--- config.mk ---
export PLATFORM = asap7
export DESIGN_NAME = mb_tx_ser_ctrl
export DESIGN_NICKNAME = d
export VERILOG_FILES = /design/src/rtl/mb_tx_pkg.sv /design/src/rtl/mb_tx_rr_arb.sv /design/src/rtl/mb_tx_ser_ctrl.sv
export SDC_FILE = /design/constraint.sdc
export NUM_CORES = 1
export LEC_CHECK = 0
export ABC_CLOCK_PERIOD_IN_PS = 1290
export BUFFER_PORTS_ARGS = -buffer_cell BUFx4_ASAP7_75t_R
export CAP_MARGIN = 20
export CELL_PAD_IN_SITES_DETAIL_PLACEMENT = 0
export CELL_PAD_IN_SITES_GLOBAL_PLACEMENT = 1
export CORE_MARGIN = 3
export CORE_UTILIZATION = 42
export CORNER = WC
export CTS_CLUSTER_DIAMETER = 25
export DETAILED_ROUTE_END_ITERATION = 10
export PLACE_DENSITY = 0.91
export SYNTH_ARGS = -nofsm -noshare
export SYNTH_HDL_FRONTEND = slang
export SYNTH_HIERARCHICAL = 1
export SYNTH_MINIMUM_KEEP_SIZE = 0
export SYNTH_SLANG_ARGS = --single-unit
--- constraint.sdc ---
# times in ps, capacitances in fF
create_clock -name CLK -period 1290 [get_ports CLK]
set_input_delay 64.5 -clock CLK [delete_from_list [all_inputs] [get_ports CLK]]
set_output_delay 64.5 -clock CLK [all_outputs]
set_load 0.5 [all_outputs]
--- src/rtl/mb_tx_pkg.sv ---
`default_nettype none
// ============================================================================
// Module   : mb_tx_pkg
// Brief    : Shared types and default sizes for the mainband TX serializer
//            front end.
// Revision : 1.0 - initial release
// ============================================================================
package mb_tx_pkg;

    localparam int c_data_width = 32;
    localparam int c_cnt_width  = 5;

    typedef enum logic [1:0] {
        ST_IDLE = 2'd0,
        ST_SEND = 2'd1,
        ST_HOLD = 2'd2,
        ST_GAP  = 2'd3
    } state_t;

endpackage : mb_tx_pkg
`default_nettype wire

--- src/rtl/mb_tx_rr_arb.sv ---
`default_nettype none
// ============================================================================
// Module   : mb_tx_rr_arb
// Brief    : Combinational round-robin one-hot selector; search starts at ptr.
// Revision : 1.0 - initial release
// ============================================================================
module mb_tx_rr_arb
    import mb_tx_pkg::*;
#(
    parameter int NUM_REQ   = 2,
    parameter int PTR_WIDTH = 1
) (
    input  logic [NUM_REQ-1:0]   REQ_VALID,
    input  logic [PTR_WIDTH-1:0] ptr,
    output logic [NUM_REQ-1:0]   winner
);

    logic [NUM_REQ-1:0] w_mask;
    logic [NUM_REQ-1:0] w_masked;
    logic [NUM_REQ-1:0] w_pool;

    // Requests at or above ptr take precedence; wrap to the full set if none.
    always_comb begin
        w_mask   = ~((NUM_REQ'(1) << ptr) - NUM_REQ'(1));
        w_masked = REQ_VALID & w_mask;
        w_pool   = (|w_masked) ? w_masked : REQ_VALID;
        winner   = w_pool & (~w_pool + NUM_REQ'(1));
    end

endmodule : mb_tx_rr_arb
`default_nettype wire

--- src/rtl/mb_tx_ser_ctrl.sv ---
`default_nettype none
// ============================================================================
// Module   : mb_tx_ser_ctrl
// Brief    : Burst arbiter and word sequencer in front of the mainband TX
//            serializer; holds each word for DATA_WIDTH bit-cycles.
// Revision : 1.0 - initial release
// ============================================================================
module mb_tx_ser_ctrl
    import mb_tx_pkg::*;
#(
    parameter int DATA_WIDTH = c_data_width,
    parameter int CNT_WIDTH  = c_cnt_width,
    parameter int NUM_REQ    = 2
) (
    input  logic                          CLK,
    input  logic                          RST,
    input  logic [NUM_REQ-1:0]            REQ_VALID,
    input  logic [NUM_REQ*DATA_WIDTH-1:0] REQ_DATA,
    input  logic [NUM_REQ-1:0]            REQ_LAST,
    output logic [NUM_REQ-1:0]            REQ_READY,
    input  logic                          ABORT,
    output logic                          SER_EN,
    output logic [DATA_WIDTH-1:0]         P_DATA,
    output logic [NUM_REQ-1:0]            GNT,
    output logic                          BUSY,
    output logic                          UNDERRUN
);

    localparam int                   PTR_WIDTH  = (NUM_REQ > 1) ? $clog2(NUM_REQ) : 1;
    localparam logic [CNT_WIDTH-1:0] c_last_bit = CNT_WIDTH'(DATA_WIDTH - 1);

    state_t                 r_state;
    logic [CNT_WIDTH-1:0]   r_bit_cnt;
    logic [PTR_WIDTH-1:0]   r_ptr;
    logic                   r_last;

    logic [NUM_REQ-1:0]     w_winner;
    logic [NUM_REQ-1:0]     w_ready;
    logic [DATA_WIDTH-1:0]  w_sel_data;
    logic                   w_sel_last;
    logic                   w_xfer;
    logic                   w_boundary;
    logic [PTR_WIDTH-1:0]   w_ptr_next;

    mb_tx_rr_arb #(
        .NUM_REQ   (NUM_REQ),
        .PTR_WIDTH (PTR_WIDTH)
    ) u_rr_arb (
        .REQ_VALID (REQ_VALID),
        .ptr       (r_ptr),
        .winner    (w_winner)
    );

    assign w_boundary = (r_bit_cnt == c_last_bit);
    assign BUSY       = (r_state != ST_IDLE);

    // Outside IDLE only the current owner (held in GNT) may ever be offered a slot.
    always_comb begin
        w_ready = '0;
        if (!ABORT) begin
            case (r_state)
                ST_IDLE: w_ready = w_winner;
                ST_SEND: if (w_boundary && !r_last) w_ready = GNT;
                ST_HOLD: w_ready = GNT;
                default: w_ready = '0;
            endcase
        end
    end

    assign REQ_READY = w_ready;
    assign w_xfer    = |(REQ_VALID & w_ready);

    always_comb begin
        w_sel_data = '0;
        w_sel_last = 1'b0;
        w_ptr_next = '0;
        for (int i = 0; i < NUM_REQ; i++) begin
            if (w_ready[i]) begin
                w_sel_data = w_sel_data | REQ_DATA[i*DATA_WIDTH +: DATA_WIDTH];
                w_sel_last = w_sel_last | REQ_LAST[i];
            end
            if (GNT[i]) begin
                w_ptr_next = PTR_WIDTH'((i + 1) % NUM_REQ);
            end
        end
    end

    always_ff @(posedge CLK or negedge RST) begin
        if (!RST) begin
            r_state   <= ST_IDLE;
            r_bit_cnt <= '0;
            r_ptr     <= '0;
            r_last    <= 1'b0;
            SER_EN    <= 1'b0;
            P_DATA    <= '0;
            GNT       <= '0;
            UNDERRUN  <= 1'b0;
        end else if (ABORT) begin
            r_state   <= ST_IDLE;
            r_bit_cnt <= '0;
            SER_EN    <= 1'b0;
            GNT       <= '0;
            UNDERRUN  <= 1'b0;
        end else begin
            UNDERRUN <= 1'b0;
            case (r_state)
                ST_IDLE: begin
                    if (w_xfer) begin
                        P_DATA    <= w_sel_data;
                        r_last    <= w_sel_last;
                        GNT       <= w_ready;
                        SER_EN    <= 1'b1;
                        r_bit_cnt <= '0;
                        r_state   <= ST_SEND;
                    end
                end
                ST_SEND: begin
                    r_bit_cnt <= w_boundary ? '0 : r_bit_cnt + CNT_WIDTH'(1);
                    if (w_boundary) begin
                        if (r_last) begin
                            SER_EN  <= 1'b0;
                            GNT     <= '0;
                            r_ptr   <= w_ptr_next;
                            r_state <= ST_GAP;
                        end else if (w_xfer) begin
                            P_DATA  <= w_sel_data;
                            r_last  <= w_sel_last;
                        end else begin
                            SER_EN   <= 1'b0;
                            UNDERRUN <= 1'b1;
                            r_state  <= ST_HOLD;
                        end
                    end
                end
                ST_HOLD: begin
                    if (w_xfer) begin
                        P_DATA    <= w_sel_data;
                        r_last    <= w_sel_last;
                        SER_EN    <= 1'b1;
                        r_bit_cnt <= '0;
                        r_state   <= ST_SEND;
                    end
                end
                ST_GAP: begin
                    r_state <= ST_IDLE;
                end
                default: begin
                    r_state <= ST_IDLE;
                end
            endcase
        end
    end

endmodule : mb_tx_ser_ctrl
`default_nettype wire
=== Yosys cells after proc, flatten, opt, wreduce, memory -nomap -nowiden ===
Cells that the tools add are included.

* Register bits: 45
* Input bits: 71
* Output and inout port bits: 39

* Add/subtract/negate cells: 3
* Eq/ne operators: 12
* Shift operators: 1
* Muxes and demuxes: 45
* Bitwise gates (word level): 8
* Reductions and logical operators: 17

{| class="wikitable"
|+ Operator list
! operator !! number
|-
| 2-to-1 mux 32 bit || 5
|-
| case mux 32 bit (2 select lines) || 1
|-
| OR 32 bit || 1
|-
| 2-to-1 mux 2 bit || 12
|-
| AND reduction 4 bit || 5
|-
| 2-to-1 mux 1 bit || 18
|-
| 2-to-1 mux 5 bit || 3
|-
| case mux 2 bit (3 select lines) || 2
|-
| case mux 5 bit (2 select lines) || 1
|-
| != test 3 bit, second input constant || 3
|-
| bitwise AND 2 bit || 3
|-
| nonzero test 3 bit || 2
|-
| OR reduction 2 bit || 3
|-
| adder 5 x 1 -> 5 bit, second input constant || 1
|-
| == test 5 bit, second input constant || 1
|-
| == test 2 bit, second input constant || 2
|-
| != test 2 bit, second input constant || 2
|-
| != test 4 bit, second input constant || 1
|-
| inverter 2 bit || 2
|-
| case mux 1 bit (2 select lines) || 2
|-
| case mux 2 bit (2 select lines) || 1
|-
| nonzero test 2 bit || 2
|-
| != test 3 x 1 -> 1 bit, second input constant || 1
|-
| AND reduction 3 bit || 1
|-
| other kinds (11) || 11
|}

=== Logic depth before layout (Yosys ltp) ===
Gate-level depths: netlist (run 1).

* Depth after elaboration: 18
* Gate-level depth with buffers: 10

=== Cells and area by module ===
The synthesis (run 1) kept the hierarchy.

{| class="wikitable"
|+ By module, submodules not included
! module !! instances !! cells an instance !! area an instance (um2) !! sequential area each (um2)
|-
| mb_tx_ser_ctrl || 1 || 238 || 36.844 || 17.059
|-
| mb_tx_rr_arb || 1 || 3 || 0.277 || 0.000
|}

=== Worst setup path after synthesis (run 1) ===
OpenSTA, ideal clock, no wires.

* Path kind: register to register
* Start: register r_ptr
* End: register P_DATA[10]
* Library setup time: 34.0 ps
* Arrival time: 421.5 ps
* Data required time: 1256.0 ps
* Setup slack: 834.5 ps
* Cell stages (with the launch flop): 11
* Cells stage by stage: DFFASRHQNx1 > INVx1 > OA21x2 > AND2x2 > AO21x1 > AO32x1 > BUFx6f > NOR2x2 > BUFx6f > AO221x1 > OA21x2

{| class="wikitable"
|+ RTL lines
! item !! line !! RTL
|-
| from (decl) || mb_tx_ser_ctrl.sv:34 || <nowiki>logic [PTR_WIDTH-1:0] r_ptr;</nowiki>
|-
| from (signal assigned) || mb_tx_ser_ctrl.sv:123 || <nowiki>r_ptr <= w_ptr_next;</nowiki>
|-
| left shift 1 x 1 -> 2 bit * || mb_tx_rr_arb.sv:24 || <nowiki>w_mask = ~((NUM_REQ'(1) << ptr) - NUM_REQ'(1));</nowiki>
|-
| subtractor 2 bit * || mb_tx_rr_arb.sv:24 ||
|-
| inverter 2 bit * || mb_tx_rr_arb.sv:24 ||
|-
| bitwise AND 2 bit * || mb_tx_rr_arb.sv:25 || <nowiki>w_masked = REQ_VALID & w_mask;</nowiki>
|-
| OR reduction 2 bit || mb_tx_rr_arb.sv:26 || <nowiki>w_pool = (|w_masked) ? w_masked : REQ_VALID;</nowiki>
|-
| 2-to-1 mux 2 bit * || mb_tx_rr_arb.sv:26 ||
|-
| inverter 2 bit || mb_tx_rr_arb.sv:27 || <nowiki>winner = w_pool & (~w_pool + NUM_REQ'(1));</nowiki>
|-
| adder 2 x 1 -> 2 bit || mb_tx_rr_arb.sv:27 ||
|-
| [... 1 more ...] || - ||
|-
| net w_winner[1] || mb_tx_ser_ctrl.sv:37 || <nowiki>logic [NUM_REQ-1:0] w_winner;</nowiki>
|-
| case mux 2 bit (3 select lines) * || mb_tx_ser_ctrl.sv:61 || <nowiki>case (r_state)</nowiki>
|-
| 2-to-1 mux 2 bit * || mb_tx_ser_ctrl.sv:60 || <nowiki>if (!ABORT) begin</nowiki>
|-
| bitwise AND 2 bit || mb_tx_ser_ctrl.sv:71 || <nowiki>assign w_xfer = |(REQ_VALID & w_ready);</nowiki>
|-
| OR reduction 2 bit || mb_tx_ser_ctrl.sv:71 ||
|-
| 2-to-1 mux 32 bit * || mb_tx_ser_ctrl.sv:108, mb_tx_ser_ctrl.sv:125, mb_tx_ser_ctrl.sv:136 ||
|-
| 2-to-1 mux 32 bit || mb_tx_ser_ctrl.sv:120 || <nowiki>if (r_last) begin</nowiki>
|-
| 2-to-1 mux 32 bit || mb_tx_ser_ctrl.sv:119 || <nowiki>if (w_boundary) begin</nowiki>
|-
| case mux 32 bit (2 select lines) * || mb_tx_ser_ctrl.sv:106 || <nowiki>case (r_state)</nowiki>
|-
| to (signal assigned) || mb_tx_ser_ctrl.sv:109 || <nowiki>P_DATA <= w_sel_data;</nowiki>
|-
| to (signal assigned) || mb_tx_ser_ctrl.sv:126 || <nowiki>P_DATA <= w_sel_data;</nowiki>
|-
| to (signal assigned) || mb_tx_ser_ctrl.sv:137 || <nowiki>P_DATA <= w_sel_data;</nowiki>
|-
| to (decl) || mb_tx_ser_ctrl.sv:23 || <nowiki>output logic [DATA_WIDTH-1:0] P_DATA,</nowiki>
|}

Mark *: on every way through the listed nets, which the timed path passes. The rest lies on a longest branch. The select of a mux whose other input is x is not followed.
A chain may end at the register's enable or synchronous reset.

=== Final worst setup path (run 1) ===
* Start: register r_state[0]
* End: output port REQ_READY[1]

* Word-level cells in the longest chain between the ends: 3

{| class="wikitable"
|+ RTL lines
! item !! line !! RTL
|-
| from (decl) || mb_tx_ser_ctrl.sv:32 || <nowiki>state_t r_state;</nowiki>
|-
| from (signal assigned) || mb_tx_ser_ctrl.sv:90 || <nowiki>r_state <= ST_IDLE;</nowiki>
|-
| from (signal assigned) || mb_tx_ser_ctrl.sv:99 || <nowiki>r_state <= ST_IDLE;</nowiki>
|-
| from (signal assigned) || mb_tx_ser_ctrl.sv:114 || <nowiki>r_state <= ST_SEND;</nowiki>
|-
| == test 2 bit (tied with other cells) || mb_tx_ser_ctrl.sv:61 ||
|-
| case mux 2 bit (3 select lines) * || mb_tx_ser_ctrl.sv:61 ||
|-
| 2-to-1 mux 2 bit * || mb_tx_ser_ctrl.sv:60 ||
|-
| to (decl) || mb_tx_ser_ctrl.sv:20 || <nowiki>output logic [NUM_REQ-1:0] REQ_READY,</nowiki>
|}

Mark *: on every way between the ends. The rest lies on a longest branch, timed or not.

==> results.cfg, run 1 <==
[sta]
worstMarginPinSlew_ps = 187
period_minus_slack_ps = 614
finalSetupViolCount = 0
max-slew-margin-rel = 0.417
final.period_utilization = 0.476
hold_viol = 2
timing.hold.ws_ps = -1.64
maxSlewViolCount = 0
max_freq_mhz = 1630
setup_tns_ps = 0
rsz0062_at_grt = no
skew_ps = 9.48

[setup_path]
worst_setup_path_end_kind = output pin
crit_path_start_kind = register
worst_ep_arrival_time_ps = 549
crit_fanout = 34
crit_type = register to output pin
crit_required_ps = 1226

[cts]
h-tree-depth = 2
tritoncts_num_sinks = 45
clk_latency_ps = 81
clockRootBuffer = BUFx2
cts_buffers = 5
cts_tree = done
cts_setup_buffers = 0
clockBufferDepth = 2
path_clk_slew_ps = 61

[routing]
drt_wl_total_mm = 1.11
via_count = 3033
wl_m2_um = 403
wl_m3_um = 415
drcViolationCount = 0
firstDrtPassIters = 4
drt.antenna.violating_nets = 0
wire_per_inst_um = 2.47
vias_per_cell = 6.77
drt_iter0_drc = 172
wl_m4_um = 191

[floorplanning]
die_h_um = 15.4
coreArea_sq_um = 83.2
ios = 110
start_util = 0.446
dieArea_sq_um = 237
rows = 33
die_x_um = 15.4

[min_path]
hold_path.class = input pin to asynchronous set/reset pin

[synth]
ys_types = 37
yosysSeqAreaShare = 0.460
synthCells = 241
synthTopCellsByArea = DFFASRHQNx1 46%, AO221x1 13%, OA21x2 10%, INVx1 4.7%, BUFx6f 3.1%
synth_common_cells = 45 x DFFASRHQNx1, 40 x INVx1, 38 x OA21x2
synth_seq_cells = 45
synth_warnings = 33
ys.flop_type = DFFASRHQNx1
yosysTopAreaCellShare = 0.460
syn_area_sq_um = 37.1
yosysMostFrequentCell = DFFASRHQNx1
avgSynthCellArea_sq_um = 0.154
synth_top_area_cell = DFFASRHQNx1
async_flop_share = 1.00

[place]
dp_hpwl_um = 866
place_inst = 441
globalplace.congestion = 0.514
port_buffers = 109
dpl_cell_area_sq_um = 49.3

[flow_run]
cap_violations = 0

[power_and_ir_drop]
leakagePower_nw = 512
irDropWorstVdd_mv = 0.495
total_power_uw = 92.2
p_per_area_mw_per_mm2 = 1850

[final_layout]
fin_area_sq_um = 49.9
layout.nets = 454
fill_cells = 471
instances_no_fill = 448
area_growth_pct = 34.5
drive_above_1_share = 0.463
n_antenna_cell = 0

[grt]
overflow = 0
grt_pass1_vias = 2679
grt.total_usage = 0.0544
grt_max_degree = 46
grt_pass1_wl_mm = 1.64

[status]
violations = negative hold slack
status = complete, but fails checks
[cell usage in the layout, fill, tap and decap left out, types with 2 or more instances in the layout]
cell type / instances
NOR2x2: 2
OR3x1: 7
INVx1: 40
DFFASRHQNx1: 45
BUFx2: 6
OAI21x1: 2
AND4x1: 2
AND2x2: 4
AO21x2: 2
NOR2x1: 2
AO21x1: 6
NAND2x1: 5
OA211x2: 3
OR2x2: 2
OA21x2: 38
AOI21x1: 5
INVx2: 4
AO32x1: 3
AND3x1: 5
TIEHIx1: 45
AO221x1: 32
BUFx4: 109
[layout make-up]
type                       count  area [sq um]  area share
inverter                      45          2.06      0.0412
clock buffer                   6         0.569      0.0114
multi-input combinational    131          15.2       0.304
tie                           45          1.97      0.0394
timing repair buffer         110          11.2       0.224
sequential                    45          17.1       0.342
tap                           66          1.92      0.0385
[logic make-up (layout without fill, tap and decap cells)]
group	after synthesis	after routing	synth area share
AOI/OAI and AO/OA	95	95	0.307
buffers and inverters	64	161	0.131
DFF	45	45	0.460
and+or+nand+nor	35	35	0.0974
other	1	45	0.00118
xor gates and xnor gates	1	1	0.00432
[layer usage]
metal  global-route usage  share of wire  up-vias
M3                 0.0858           0.38      262
M7                      0              0        -
M1                      -              -     1091
M5                 0.0286          0.087        2
M2                  0.117           0.36     1618
M4                 0.0399           0.17       60
M6                      0              0        0
[state kept, by name, summed over array words and instances, names as in the netlist]
| name | count |
|---|---|
| GNT | 2 |
| UNDERRUN | 1 |
| r_last | 1 |
| P_DATA | 32 |
| r_bit_cnt | 5 |
| r_state | 2 |
| r_ptr | 1 |
| SER_EN | 1 |
[what timing repair did]
action	CTS	global route
hold buffers	0	1
endpoints found under the hold margin	0	2
resized for setup	0	0
setup endpoints to repair	0	0
[metrics by stage]
stage	setup slack, ps	utilization
3_5_place_dp	738	0.592
4_1_cts	672	0.599
3_3_place_gp	748	0.592
2_1_floorplan	835	-
6_report	676	0.600
5_1_grt	651	0.600
[worst paths after layout]
path,cells past startpoint,end,start,slack (ps)
worst max-delay path,5,REQ_READY[1],r_state[0]$_DFFE_PN0P_,676
worst min-delay path,1,P_DATA[25]$_DFFE_PN0P_,RST,-2
worst max register to register,6,GNT[1]$_DFFE_PN0P_,r_state[1]$_DFFE_PN0P_,725
worst min register to register,1,r_ptr$_DFFE_PN0P_,r_ptr$_DFFE_PN0P_,83
max in group asynchronous,1,SER_EN$_DFFE_PN0P_,RST,1229
min in group CLK,3,r_last$_DFFE_PN0P_,REQ_LAST[0],18
[critical path: stages (launching register included)]
cell,delay [ps]
DFFASRHQNx1,137
INVx2,36
AND2x4,44
AND3x2,54
OA211x2,117
BUFx4,77
[power breakdown]
| group | total [mW] | switching [mW] | internal (mW) |
|---|---|---|---|
| registers | 0.0386 | 0.00239 | 0.0361 |
| clock network | 0.0152 | 0.00952 | 0.00568 |
| logic | 0.0384 | 0.0142 | 0.0238 |
No activity file was read; power rests on OpenSTA's default activity.
==> run 2: changes to the inputs <==
--- a/config.mk
+++ b/config.mk
@@ -5,17 +5,17 @@
 export SDC_FILE = /design/constraint.sdc
 export NUM_CORES = 1
 export LEC_CHECK = 0
-export ABC_CLOCK_PERIOD_IN_PS = 1290
+export ABC_CLOCK_PERIOD_IN_PS = 612
 export BUFFER_PORTS_ARGS = -buffer_cell BUFx4_ASAP7_75t_R
 export CAP_MARGIN = 20
 export CELL_PAD_IN_SITES_DETAIL_PLACEMENT = 0
 export CELL_PAD_IN_SITES_GLOBAL_PLACEMENT = 1
 export CORE_MARGIN = 3
-export CORE_UTILIZATION = 42
+export CORE_UTILIZATION = 39
 export CORNER = WC
 export CTS_CLUSTER_DIAMETER = 25
 export DETAILED_ROUTE_END_ITERATION = 10
-export PLACE_DENSITY = 0.91
+export PLACE_DENSITY = 0.86
 export SYNTH_ARGS = -nofsm -noshare
 export SYNTH_HDL_FRONTEND = slang
 export SYNTH_HIERARCHICAL = 1
==> constraint.sdc (replaced) <==
# times in ps, capacitances in fF
create_clock -name CLK -period 612 [get_ports CLK]
set_input_delay 30.6 -clock CLK [delete_from_list [all_inputs] [get_ports CLK]]
set_output_delay 30.6 -clock CLK [all_outputs]
set_load 0.5 [all_outputs]
==> run 2 against run 1 <==
Effect of this change:
- the flow now finishes without violations
- count of clock-buffer cells in the layout unchanged
- wire length up 4.0%
- design area rose by 6.6%
==> results.cfg, run 2 (same netlist as run 1, synthesis figures left out) <==
[floorplanning]
rows = 35
coreArea_sq_um = 91.9
die_x_um = 15.8
start_util = 0.404
ios = 110
dieArea_sq_um = 248
die_h_um = 15.8

[sta]
final.period_utilization = 0.963
max_freq_mhz = 1700
hold_viol = 0
period_minus_slack_ps = 589
max-slew-margin-rel = 0.388
finalSetupViolCount = 0
worstMarginPinSlew_ps = 196
fin_ws_ps = 22.9
skew_ps = 10.5
setup_tns_ps = 0
maxSlewViolCount = 0
rsz0062_at_grt = no

[final_layout]
largest_reg_flops = 32
mostFrequentLayoutCell = BUFx4
drive_above_1_share = 0.518
reg.largest.list = P_DATA x32, r_bit_cnt x5
seqCellArea_sq_um = 17.1
multi_input_area_sq_um = 15.2
largest-register = P_DATA
mostFrequentLayoutCells = 109 x BUFx4, 46 x BUFx2, 45 x DFFASRHQNx1, 45 x TIEHIx1, 40 x INVx1
n_antenna_cell = 0
layout.nets = 495
fill_cells = 494
area_growth_pct = 43.4

[cts]
cts_buffers = 5
h-tree-depth = 2
clk_latency_ps = 84
cts_tree = done
tritoncts_num_sinks = 45
path_clk_slew_ps = 71
clockRootBuffer = BUFx2
clockBufferDepth = 2

[grt]
grt_max_degree = 46
overflow = 0
grt_pass1_vias = 2736
grt_pass1_wl_mm = 1.63
grt.total_usage = 0.0526

[routing]
drt_iter0_drc = 113
firstDrtPassIters = 4
drcViolationCount = 0
via_count = 3207
wire_per_inst_um = 2.32
vias_per_cell = 6.48
drt_wl_total_mm = 1.15
drt.antenna.violating_nets = 0

[setup_path]
crit_fanout = 36
r2r_slack_ps = 23
cp-startpoint = r_state[1]$_DFFE_PN0P_
crit_required_ps = 670
r2r_start = r_state[1]$_DFFE_PN0P_
crit_path_start_kind = register
reg2regPathDepth = 7
worst_setup_path_end_kind = register
worst_ep_arrival_time_ps = 647
crit_type = register to register

[status]
status = completed

[power_and_ir_drop]
p_per_area_mw_per_mm2 = 3730
pwr-share-clk = 0.162
p_int_uw = 139
power_switching_share = 0.299
irDropWorstVdd_mv = 1.34
leakagePower_nw = 561
p_sw_uw = 59.3
p_seq_frac = 0.409
power_frac_comb = 0.430

[place]
dp_slack_ps = 59.9
dp_hpwl_um = 886
globalplace.congestion = 0.535
port_buffers = 109

[min_path]
hp-start = REQ_DATA[15]
hold_depth = 3
hold_path.class = input pin to register

[flow_run]
cap_violations = 0
==> run 2: cell types whose count changed in the layout (fill, tap and decap cells not counted) <==
cell    change
BUFx2      +40
INVx5       +1
BUFx10      -1
BUFx6f      +2
INVx3       +1
==> run 2: power groups by stage <==
stage	Clock [mW]	Combinational [mW]	Sequential, mW
6_report	0.0321	0.0853	0.0811
5_1_grt	0.0352	0.0905	0.0820
4_1_cts	0.0330	0.0832	0.0812
3_5_place_dp	0	0.0818	0.0830
3_3_place_gp	0	0.0816	0.0828
2_1_floorplan	0	0.0432	0.0824
==> run 2: worst paths after layout <==
kind | to
max reg2reg | P_DATA[21]$_DFFE_PN0P_
max | P_DATA[21]$_DFFE_PN0P_
min in group asynchronous | P_DATA[21]$_DFFE_PN0P_
max in group asynchronous | r_bit_cnt[2]$_DFFE_PN0P_
min reg2reg | r_ptr$_DFFE_PN0P_
min | P_DATA[15]$_DFFE_PN0P_
==> run 2: worst max-delay path, cell delays in order, from the launching register on <==
cell and delay [ps]:
DFFASRHQNx1 146, INVx1 57, AO21x1 44, AO32x1 79, NOR2x2 105, AO221x1 67
BUFx2 28, OA21x2 31
==> run 2: area by class of cell <==
cell class,instances,share of cell area
sequential,45,0.320
multi-input combinational,131,0.285
timing repair buffer,151,0.269
inverter,45,0.0386
tap,70,0.0383
tie,45,0.0370
clock buffer,6,0.00822
clock inverter,2,0.00329
==> run 2: stage by stage <==
step	hold WS, ps	cells	cell area, sq um	utilization	power (mW)
after floorplan	2.35	285	39.0	-	0.126
after global placement	68.1	446	49.6	0.540	0.164
after detailed placement	68.4	446	49.6	0.540	0.165
after CTS	0.463	462	50.8	0.553	0.197
after global routing	0.0305	495	53.2	0.580	0.208
final	4.68	495	53.2	0.580	0.198
==> run 2: routing by layer <==
layer	vias to the layer above	track usage	routed length (um)	part of all wire
M7	-	0	0	0
M5	0	0.0290	115	0.10
M2	1704	0.119	425	0.37
M3	272	0.0828	446	0.39
M4	56	0.0301	162	0.14
M1	1175	-	-	-
M6	0	0	0	0
==> run 2: what timing repair did <==
action                                 4_1_cts  5_1_grt
endpoints found under the hold margin       52       22
setup buffers                                0        0
hold buffers                                 8       33
==> run 3: changes to the inputs <==
==> constraint.sdc (replaced) <==
# times in ps, capacitances in fF
create_clock -name CLK -period 612 [get_ports CLK]
set_input_delay 91.8 -clock CLK [delete_from_list [all_inputs] [get_ports CLK]]
set_output_delay 91.8 -clock CLK [all_outputs]
set_load 0.5 [all_outputs]
==> run 3 against run 2 <==
Effect of this change:
- worst setup slack worse by 2.3 ps
- via count fell by 6.9%
- combinational power shrank 3.2%
- clock skew shrank 1.3 ps
- die area unchanged
- sequential cell count did not move
- fmax shrank 0.39%
- critical endpoint is now REQ_READY[0]
- largest power group unchanged
==> results.cfg, run 3 (same netlist as run 1, synthesis figures left out) <==
[status]
status = completed

[setup_path]
crit_required_ps = 520
cp_cell_sequence = NOR2x2, AND3x1, AND3x2, OA211x2, BUFx4
crit_fanout = 18
slowest_delay_ps = 138
worst_setup_path_end_kind = output pin
r2r-end = GNT[1]$_DFFE_PN0P_
r2r_start = r_state[1]$_DFFE_PN0P_
crit_type = register to output pin
r2r_slack_ps = 63
crit_path_start_kind = register
critPathBufInv = 1
crit_slowest_cell = DFFASRHQNx1
cp_top_family = flip-flops
reg2regPathDepth = 7
worst_ep_arrival_time_ps = 500

[cts]
clockRootBuffer = BUFx2
ctsResizeCount = 0
clk_latency_ps = 82
h-tree-depth = 2
tritoncts_num_sinks = 45
clockBufferDepth = 2
cts_hold_buf = 0
cts_buffers = 5
path_clk_slew_ps = 63
cts_tree = done

[floorplanning]
die_h_um = 15.8
ios = 110
rows = 35
coreArea_sq_um = 91.9
dieArea_sq_um = 248
start_util = 0.404
die_x_um = 15.8

[routing]
firstDrtPassIters = 4
wire_per_inst_um = 2.37
drt_iter0_drc = 101
drcViolationCount = 0
drt.antenna.violating_nets = 0
vias_per_cell = 6.43
wl_m4_um = 143
wl_m3_um = 418
wl_m2_um = 423
via_count = 2985
drt_wl_total_mm = 1.10

[sta]
finalSetupViolCount = 0
fin_ws_ps = 20.7
hold_viol = 0
skew_ps = 9.14
worstMarginPinSlew_ps = 176
setup_tns_ps = 0
period_minus_slack_ps = 591
maxSlewViolCount = 0
final.period_utilization = 0.966
max_freq_mhz = 1690
max-slew-margin-rel = 0.451

[power_and_ir_drop]
leakagePower_nw = 539
p_per_area_mw_per_mm2 = 3810
irDropWorstVdd_mv = 1.22
total_power_uw = 194

[grt]
grt.total_usage = 0.0504
grt_pass1_wl_mm = 1.57
grt_max_degree = 46
grt_pass1_vias = 2664
overflow = 0

[final_layout]
mostFrequentLayoutCells = 109 x BUFx4, 45 x DFFASRHQNx1, 45 x TIEHIx1
reg.largest.list = P_DATA x32, r_bit_cnt x5
largest-register = P_DATA
mostFrequentLayoutCell = BUFx4
n_antenna_cell = 0
largest_reg_flops = 32
drive_above_1_share = 0.480
instances_no_fill = 464
utilization = 0.556
area_growth_pct = 37.5
layout.nets = 464

[place]
dp_slack_ps = 65.9
port_buffers = 109
dp_hpwl_um = 870
place_inst = 449
globalplace.congestion = 0.528

[min_path]
hold_path.class = input pin to asynchronous set/reset pin

[flow_run]
cap_violations = 0
==> run 3: cell count changes in the layout (fill, tap and decap cells not counted), sizes merged <==
cell / change
INV: -1
BUF: -30
==> run 3: final cells by class <==
type | count | area, sq um
multi-input cells | 131 | 15.2
tie cells | 45 | 1.97
well taps | 70 | 2.04
repair buffers | 120 | 12.2
clock buffers | 7 | 0.510
inverters | 45 | 2.06
flip-flops and latches | 45 | 17.1
fillers | 510 | 40.8
clock inverters | 1 | 0.0875
==> run 3: power by group <==
group / leakage, nW / internal, mW / switching [mW]
clock: 8.01 / 0.00973 / 0.0213
sequential: 103 / 0.0760 / 0.00462
combinational: 428 / 0.0512 / 0.0310
==> run 3: how the worst max path moves through the flow <==
stage / from / to / slack [ps] / depth (start not counted)
after floorplan: r_ptr$_DFFE_PN0P_ / P_DATA[10]$_DFFE_PN0P_ / 157 / 10
after global placement: REQ_VALID[0] / GNT[1]$_DFFE_PN0P_ / 73 / 10
after detailed placement: REQ_VALID[0] / GNT[1]$_DFFE_PN0P_ / 66 / 10
after CTS: r_state[0]$_DFFE_PN0P_ / REQ_READY[1] / 9 / 5
after global routing: r_bit_cnt[0]$_DFFE_PN0P_ / REQ_READY[0] / -0.2 / 5
final: r_bit_cnt[0]$_DFFE_PN0P_ / REQ_READY[0] / 21 / 5
==> run 3: routing by layer <==
| layer | share of wire | up-vias | global-route usage |
|---|---|---|---|
| M7 | 0 | - | 0 |
| M6 | 0 | 0 | 0 |
| M5 | 0.10 | 2 | 0.0312 |
| M4 | 0.13 | 59 | 0.0280 |
| M3 | 0.38 | 215 | 0.0756 |
| M2 | 0.39 | 1596 | 0.117 |
| M1 | - | 1113 | - |
==> run 3: timing repair <==
item / in CTS / in global routing
setup endpoints to repair: 0 / 2
endpoints found under the hold margin: 0 / 0
setup buffers: 0 / 7
==> run 3: through the flow <==
| step | hold WS [ps] | instance area, sq um |
|---|---|---|
| 2_1_floorplan | 63.6 | 39.0 |
| 5_1_grt | 24.2 | 51.0 |
| 3_3_place_gp | 83.7 | 49.9 |
| 4_1_cts | 27.2 | 50.5 |
| 6_report | 24.3 | 51.0 |
| 3_5_place_dp | 84.1 | 49.9 |
